`config.mk`:
```
export PLATFORM = asap7
export DESIGN_NAME = request_queue
export DESIGN_NICKNAME = d
export VERILOG_FILES = /design/src/rtl/request_queue_pkg.sv /design/src/rtl/request_queue_sat_counter.sv /design/src/rtl/request_queue.sv
export SDC_FILE = /design/constraint.sdc
export NUM_CORES = 1
export LEC_CHECK = 0
export ABC_CLOCK_PERIOD_IN_PS = 1060
export BUFFER_PORTS_ARGS = -buffer_cell BUFx2_ASAP7_75t_R
export CAP_MARGIN = 0
export CORE_MARGIN = 2.5
export CORE_UTILIZATION = 50
export CORNER = TC
export CTS_BUF_LIST = BUFx16f_ASAP7_75t_R
export CTS_CLUSTER_DIAMETER = 25
export DETAILED_ROUTE_END_ITERATION = 10
export PLACE_DENSITY = 0.65
export SLEW_MARGIN = 0
export SYNTH_ARGS = -nofsm -noshare
export SYNTH_HDL_FRONTEND = slang
export SYNTH_SLANG_ARGS = --single-unit
```
`constraint.sdc`:
```
# times in ps, capacitances in fF
create_clock -name clk -period 1060 [get_ports clk]
set_input_delay 53 -clock clk [delete_from_list [all_inputs] [get_ports clk]]
set_output_delay 53 -clock clk [all_outputs]
set_load 2 [all_outputs]
```
`src/rtl/request_queue_pkg.sv`:
```
// Shared types for the parser-to-scheduler request queue: opcode encoding,
// queue entry layout and the occupancy state exported for debug.
package request_queue_pkg;

    typedef enum logic [1:0] {
        OP_READ     = 2'd0,
        OP_WRITE    = 2'd1,
        OP_ACTIVATE = 2'd2,
        OP_REFRESH  = 2'd3
    } parsed_op_t;

    localparam int QUEUE_DEPTH = 16;

    typedef struct packed {
        parsed_op_t  opcode;
        logic [31:0] address;
        logic [7:0]  age;
    } queue_entry_t;

    typedef enum logic [1:0] {
        OCC_EMPTY   = 2'd0,
        OCC_PARTIAL = 2'd1,
        OCC_FULL    = 2'd2
    } occ_state_t;

endpackage

```
`src/rtl/request_queue_sat_counter.sv`:
```
// Per-entry age counter: clears when the slot is written, counts while the
// slot is occupied and sticks at all-ones.
module request_queue_sat_counter #(
    parameter int W = 8
) (
    input  logic         clk,
    input  logic         rst_n,
    input  logic         clear,
    input  logic         en,
    output logic [W-1:0] value
);

    always_ff @(posedge clk or negedge rst_n) begin
        if (!rst_n) begin
            value <= '0;
        end else if (clear) begin
            value <= '0;
        end else if (en && (value != '1)) begin
            value <= value + 1'b1;
        end
    end

endmodule

```
`src/rtl/request_queue.sv`:
```
// In-order request queue between the parser and the DRAM scheduler, with
// backpressure, sticky drop flag and a saturating age per entry.
//
// Handshake: the parser strobe op_ready_s is a push attempt; it is accepted
// when the queue is not full or the head is retired in the same cycle, and is
// otherwise dropped and recorded in overflow. pop retires the head only when
// head_valid is high; a pop on an empty queue has no effect.
module request_queue
    import request_queue_pkg::*;
#(
    parameter int ADDRESS_WIDTH = 32,
    parameter int DEPTH         = QUEUE_DEPTH,
    parameter int AGE_WIDTH     = 8
) (
    input  logic                     clk,
    input  logic                     rst_n,
    input  logic                     op_ready_s,
    input  parsed_op_t               opcode,
    input  logic [ADDRESS_WIDTH-1:0] address,
    output logic                     q_full,
    output logic                     head_valid,
    output parsed_op_t               head_opcode,
    output logic [ADDRESS_WIDTH-1:0] head_address,
    output logic [AGE_WIDTH-1:0]     head_age,
    input  logic                     pop,
    output logic [$clog2(DEPTH):0]   count,
    output logic                     overflow,
    output occ_state_t               occ_state
);

    localparam int PW = $clog2(DEPTH);
    localparam int CW = PW + 1;
    localparam logic [CW-1:0] FULL_COUNT = CW'(DEPTH);
    localparam logic [CW-1:0] LAST_COUNT = CW'(DEPTH - 1);
    localparam logic [CW-1:0] ONE_COUNT  = CW'(1);

    logic [PW-1:0]            rd_ptr;
    logic [PW-1:0]            wr_ptr;
    logic                     push_ok;
    logic                     pop_ok;
    parsed_op_t               op_mem   [DEPTH];
    logic [ADDRESS_WIDTH-1:0] addr_mem [DEPTH];
    logic [AGE_WIDTH-1:0]     age_mem  [DEPTH];
    logic [DEPTH-1:0]         occupied;
    occ_state_t               state_q;
    occ_state_t               state_d;

    assign head_valid = (count != '0);
    assign q_full     = (count == FULL_COUNT);
    assign pop_ok     = pop && head_valid;
    assign push_ok    = op_ready_s && (!q_full || pop_ok);
    assign occ_state  = state_q;

    always_ff @(posedge clk or negedge rst_n) begin
        if (!rst_n) begin
            rd_ptr   <= '0;
            wr_ptr   <= '0;
            count    <= '0;
            overflow <= 1'b0;
            state_q  <= OCC_EMPTY;
        end else begin
            if (push_ok) begin
                wr_ptr <= wr_ptr + 1'b1;
            end
            if (pop_ok) begin
                rd_ptr <= rd_ptr + 1'b1;
            end
            case ({push_ok, pop_ok})
                2'b10:   count <= count + 1'b1;
                2'b01:   count <= count - 1'b1;
                default: count <= count;
            endcase
            if (op_ready_s && !push_ok) begin
                overflow <= 1'b1;
            end
            state_q <= state_d;
        end
    end

    // Payload storage carries no reset; only the pointers define validity.
    always_ff @(posedge clk) begin
        if (push_ok) begin
            op_mem[wr_ptr]   <= opcode;
            addr_mem[wr_ptr] <= address;
        end
    end

    // A slot is live when its distance from the read pointer is below count.
    always_comb begin
        logic [PW-1:0] rel;
        rel      = '0;
        occupied = '0;
        for (int i = 0; i < DEPTH; i++) begin
            rel         = PW'(i) - rd_ptr;
            occupied[i] = ({1'b0, rel} < count);
        end
    end

    for (genvar g = 0; g < DEPTH; g++) begin : g_age
        request_queue_sat_counter #(
            .W(AGE_WIDTH)
        ) u_age (
            .clk  (clk),
            .rst_n(rst_n),
            .clear(push_ok && (wr_ptr == PW'(g))),
            .en   (occupied[g]),
            .value(age_mem[g])
        );
    end

    always_comb begin
        head_opcode  = OP_READ;
        head_address = '0;
        head_age     = '0;
        if (head_valid) begin
            head_opcode  = op_mem[rd_ptr];
            head_address = addr_mem[rd_ptr];
            head_age     = age_mem[rd_ptr];
        end
    end

    always_comb begin
        state_d = state_q;
        case (state_q)
            OCC_EMPTY: begin
                if (push_ok) begin
                    state_d = OCC_PARTIAL;
                end
            end
            OCC_PARTIAL: begin
                if (push_ok && !pop_ok && (count == LAST_COUNT)) begin
                    state_d = OCC_FULL;
                end else if (pop_ok && !push_ok && (count == ONE_COUNT)) begin
                    state_d = OCC_EMPTY;
                end
            end
            OCC_FULL: begin
                if (pop_ok && !push_ok) begin
                    state_d = OCC_PARTIAL;
                end
            end
            default: state_d = OCC_EMPTY;
        endcase
    end

endmodule

```
==> out/results.tsv <==
metric	value	unit
status	complete, but fails checks	
violations	max-slew violations	
grt_usage	0.0917	
crit_fanout	98	
arrival	661	ps
worstSkewPairLatency	84	ps
final_area	523	um^2
fin_crit	714	ps
avgSynthCellArea	0.128	um^2
ant_nets	0	
io_buffers	89	
dpl.hpwl	6.48	mm
die_height	36.8	um
synth_seq_cells	688	
startpoint	rd_ptr[1]$_DFFE_PN0P_	
grt_pass1_wl	16.1	mm
ctsRootBufferMaster	BUFx16f	
rsz0062_at_grt	no	
synth_comb_area_leader	simple AND/OR/NAND/NOR gates	
p_leak	0.395	uW
synth.distinct_cells	44	
grt_max_degree	159	
wl_per_cell	2.53	um
syn_area	505	um^2
hp-start	address[11]	
dr.pass1.iters	4	
wirelength	10.8	mm
ios	90	
yosysWarningCount	1	
synth_area_leaders	DFFHQNx1 (31%), AO21x1 (11%), DFFASRHQNx1 (11%), NOR2x1 (9.9%), OA211x2 (6.1%)	
synth_compound_area_frac	0.234	
max_freq	1400	MHz
num_rows	116	
drv_slew	24	
slew_headroom	-0.0678	
syn_inst	3950	
clock-sinks	688	
start_kind	flop	
drt_iter0_drc	764	
fin_worst_skew	11.0	ps
powerDensity	9110	nW/um^2
core-area	993	um^2
grt-busiest-layer	M2	
vias	33500	
fp.dieW	36.8	um
hp-class	in2reg	
groute.layer.m3.usage	0.184	
instances_no_fill	4257	
synthToLayoutAreaGrowth	3.57	%
irDropWorstVdd	3.37	mV
max_cap_viol_count	0	
path_class	reg2out	
setup_viol	0	
drc	0	
synth_largest_area_cell	DFFHQNx1	
crit_path_max_incr_delay	132	ps
cts_tree	done	
cp.required	1007	ps
worstPathCellList	BUFx6f > INVx3 > BUFx3 > NAND2x1 > OA211x2 > AO21x1 > AO221x1 > OA21x2 > BUFx2	
worst-path-buf-inv	4	
r2r_start	count[3]$_DFFE_PN0P_	
initial_core_util	0.509	
synth-simple-area-share	0.243	
nets	3975	
crit_path_end_kind	output pin	
cp_slowest_cell	INVx3	
hold_violations	0	
place_area	506	um^2
grt_overflow	0	
worstMarginPinSlew	342	ps
cts_buffers	39	
synth_xor_area_frac	0.0242	
n_antenna_cell	0	
setup_tns	0	ps
synthAdderAreaFrac	0	
vias_per_cell	7.87	
synth_top_area_share	0.314	
gr-usage-m4	0.0176	
timing.final.crit_share	0.674	
cp_top_family	buffers and inverters	
grt_pass1_vias	28900	
fp.dieArea	1350	um^2
clkTransAtPathRegs	21	ps
clockBufferDepth	3	
use_m2	0.230	
dp_cells	4184	
drive_gt1_frac	0.206	
cts-resized-gates	0	
gp_congestion	0.555	
htree_levels	2	
ys_seq_area_frac	0.422	
-- routing by layer --
| layer | wire length (um) | share of wire |
|---|---|---|
| M2 | 4570 | 0.42 |
| M3 | 5100 | 0.47 |
| M4 | 911 | 0.085 |
| M5 | 191 | 0.018 |
| M6 | 0 | 0 |
| M7 | 0 | 0 |
-- Yosys cell counts (all sizes together) --
| cell | number |
|---|---|
| AO21 | 656 |
| NOR2 | 572 |
| DFFHQN | 544 |
| BUF | 330 |
| INV | 320 |
| NAND2 | 296 |
| OA211 | 264 |
| DFFASRHQN | 144 |
| OR3 | 129 |
| AND3 | 127 |
| AND2 | 106 |
| OA21 | 80 |
| OAI21 | 70 |
| OR2 | 66 |
| XNOR2 | 66 |
| OR4 | 44 |
| AO221 | 43 |
| OR5 | 20 |
| AOI21 | 15 |
| XOR2 | 10 |
| AND4 | 7 |
| AOI211 | 7 |
| NOR3 | 6 |
| OA31 | 6 |
| OA22 | 4 |
| AO31 | 3 |
| AOI221 | 3 |
| NAND3 | 3 |
| AO211 | 2 |
| AO32 | 2 |
| OAI22 | 2 |
| AO222 | 1 |
| AO33 | 1 |
| TIEHI | 1 |
-- cell families after synthesis --
family | count (synthesis)
buf+inv | 650
xor+xnor | 76
other cells | 1
compound gates | 1159
simple gates | 1376
flops | 688
-- where the power goes --
group | internal (uW) | switching [uW] | leakage, uW
logic | 1240 | 1130 | 0.221
registers | 1480 | 338 | 0.150
clock network | 290 | 286 | 0.0242
-- path summary, 6_finish.rpt --
check                                                       to  slack, ps  cells past startpoint
setup / recovery                                   head_age[3]        346                      9
hold / removal                       addr_mem[5][11]$_DFFE_PP_         14                      2
setup reg to reg                    addr_mem[12][19]$_DFFE_PP_        452                      9
hold reg to reg                           overflow$_DFFE_PN0P_         56                      1
max in group asynchronous  g_age[8].u_age.value[6]$_DFFE_PN0P_        862                      3
min in group asynchronous  g_age[5].u_age.value[3]$_DFFE_PN0P_         17                      2
-- state kept, by name (all words and copies together) (netlist names) --
register	flops
count	5
rd_ptr	4
addr_mem	512
overflow	1
occ_state	2
op_mem	32
g_age.u_age.value	128
wr_ptr	4
-- metrics by stage --
step / hold WS, ps / worst slack, ps / power, uW / utilization
after floorplan: 31.8 / 672 / 3910 / -
after global placement: 55.6 / 473 / 4190 / 0.510
after detailed placement: 56.2 / 469 / 4200 / 0.510
after CTS: 2.36 / 392 / 4770 / 0.526
after global routing: 9.05 / 346 / 4940 / 0.527
final: 14.1 / 346 / 4770 / 0.527
-- cells in the final DEF, fill, tap and decap left out, types with 20 or more instances in the layout --
| master | instances |
|---|---|
| DFFHQNx1 | 544 |
| OA21x2 | 80 |
| INVx1 | 320 |
| AO221x1 | 43 |
| OR5x1 | 20 |
| OR3x1 | 129 |
| AND2x2 | 106 |
| BUFx2 | 90 |
| OR4x1 | 44 |
| BUFx16f | 43 |
| TIEHIx1 | 144 |
| DFFASRHQNx1 | 144 |
| NAND2x1 | 296 |
| XNOR2x2 | 65 |
| AND3x1 | 127 |
| BUFx3 | 28 |
| NOR2x1 | 570 |
| OA211x2 | 264 |
| OAI21x1 | 70 |
| OR2x2 | 66 |
| AO21x1 | 654 |
-- what timing repair did --
action,4_1_cts,5_1_grt
hold buffers,2,0
endpoints found under the setup margin,0,0
hold endpoints to repair,11,0
setup buffers,0,0
-- final cells by class --
class                           count  area [um^2]
Clock inverter                     27         2.42
Tap cell                          291         8.49
Sequential cell                   688          213
Timing Repair Buffer              133         11.6
Clock buffer                       43         13.8
Inverter                          320         14.1
Fill cell                        5302          470
Tie cell                          144         6.30
Multi-Input combinational cell   2611          253
Note: power is estimated with default switching activity, not from simulation.
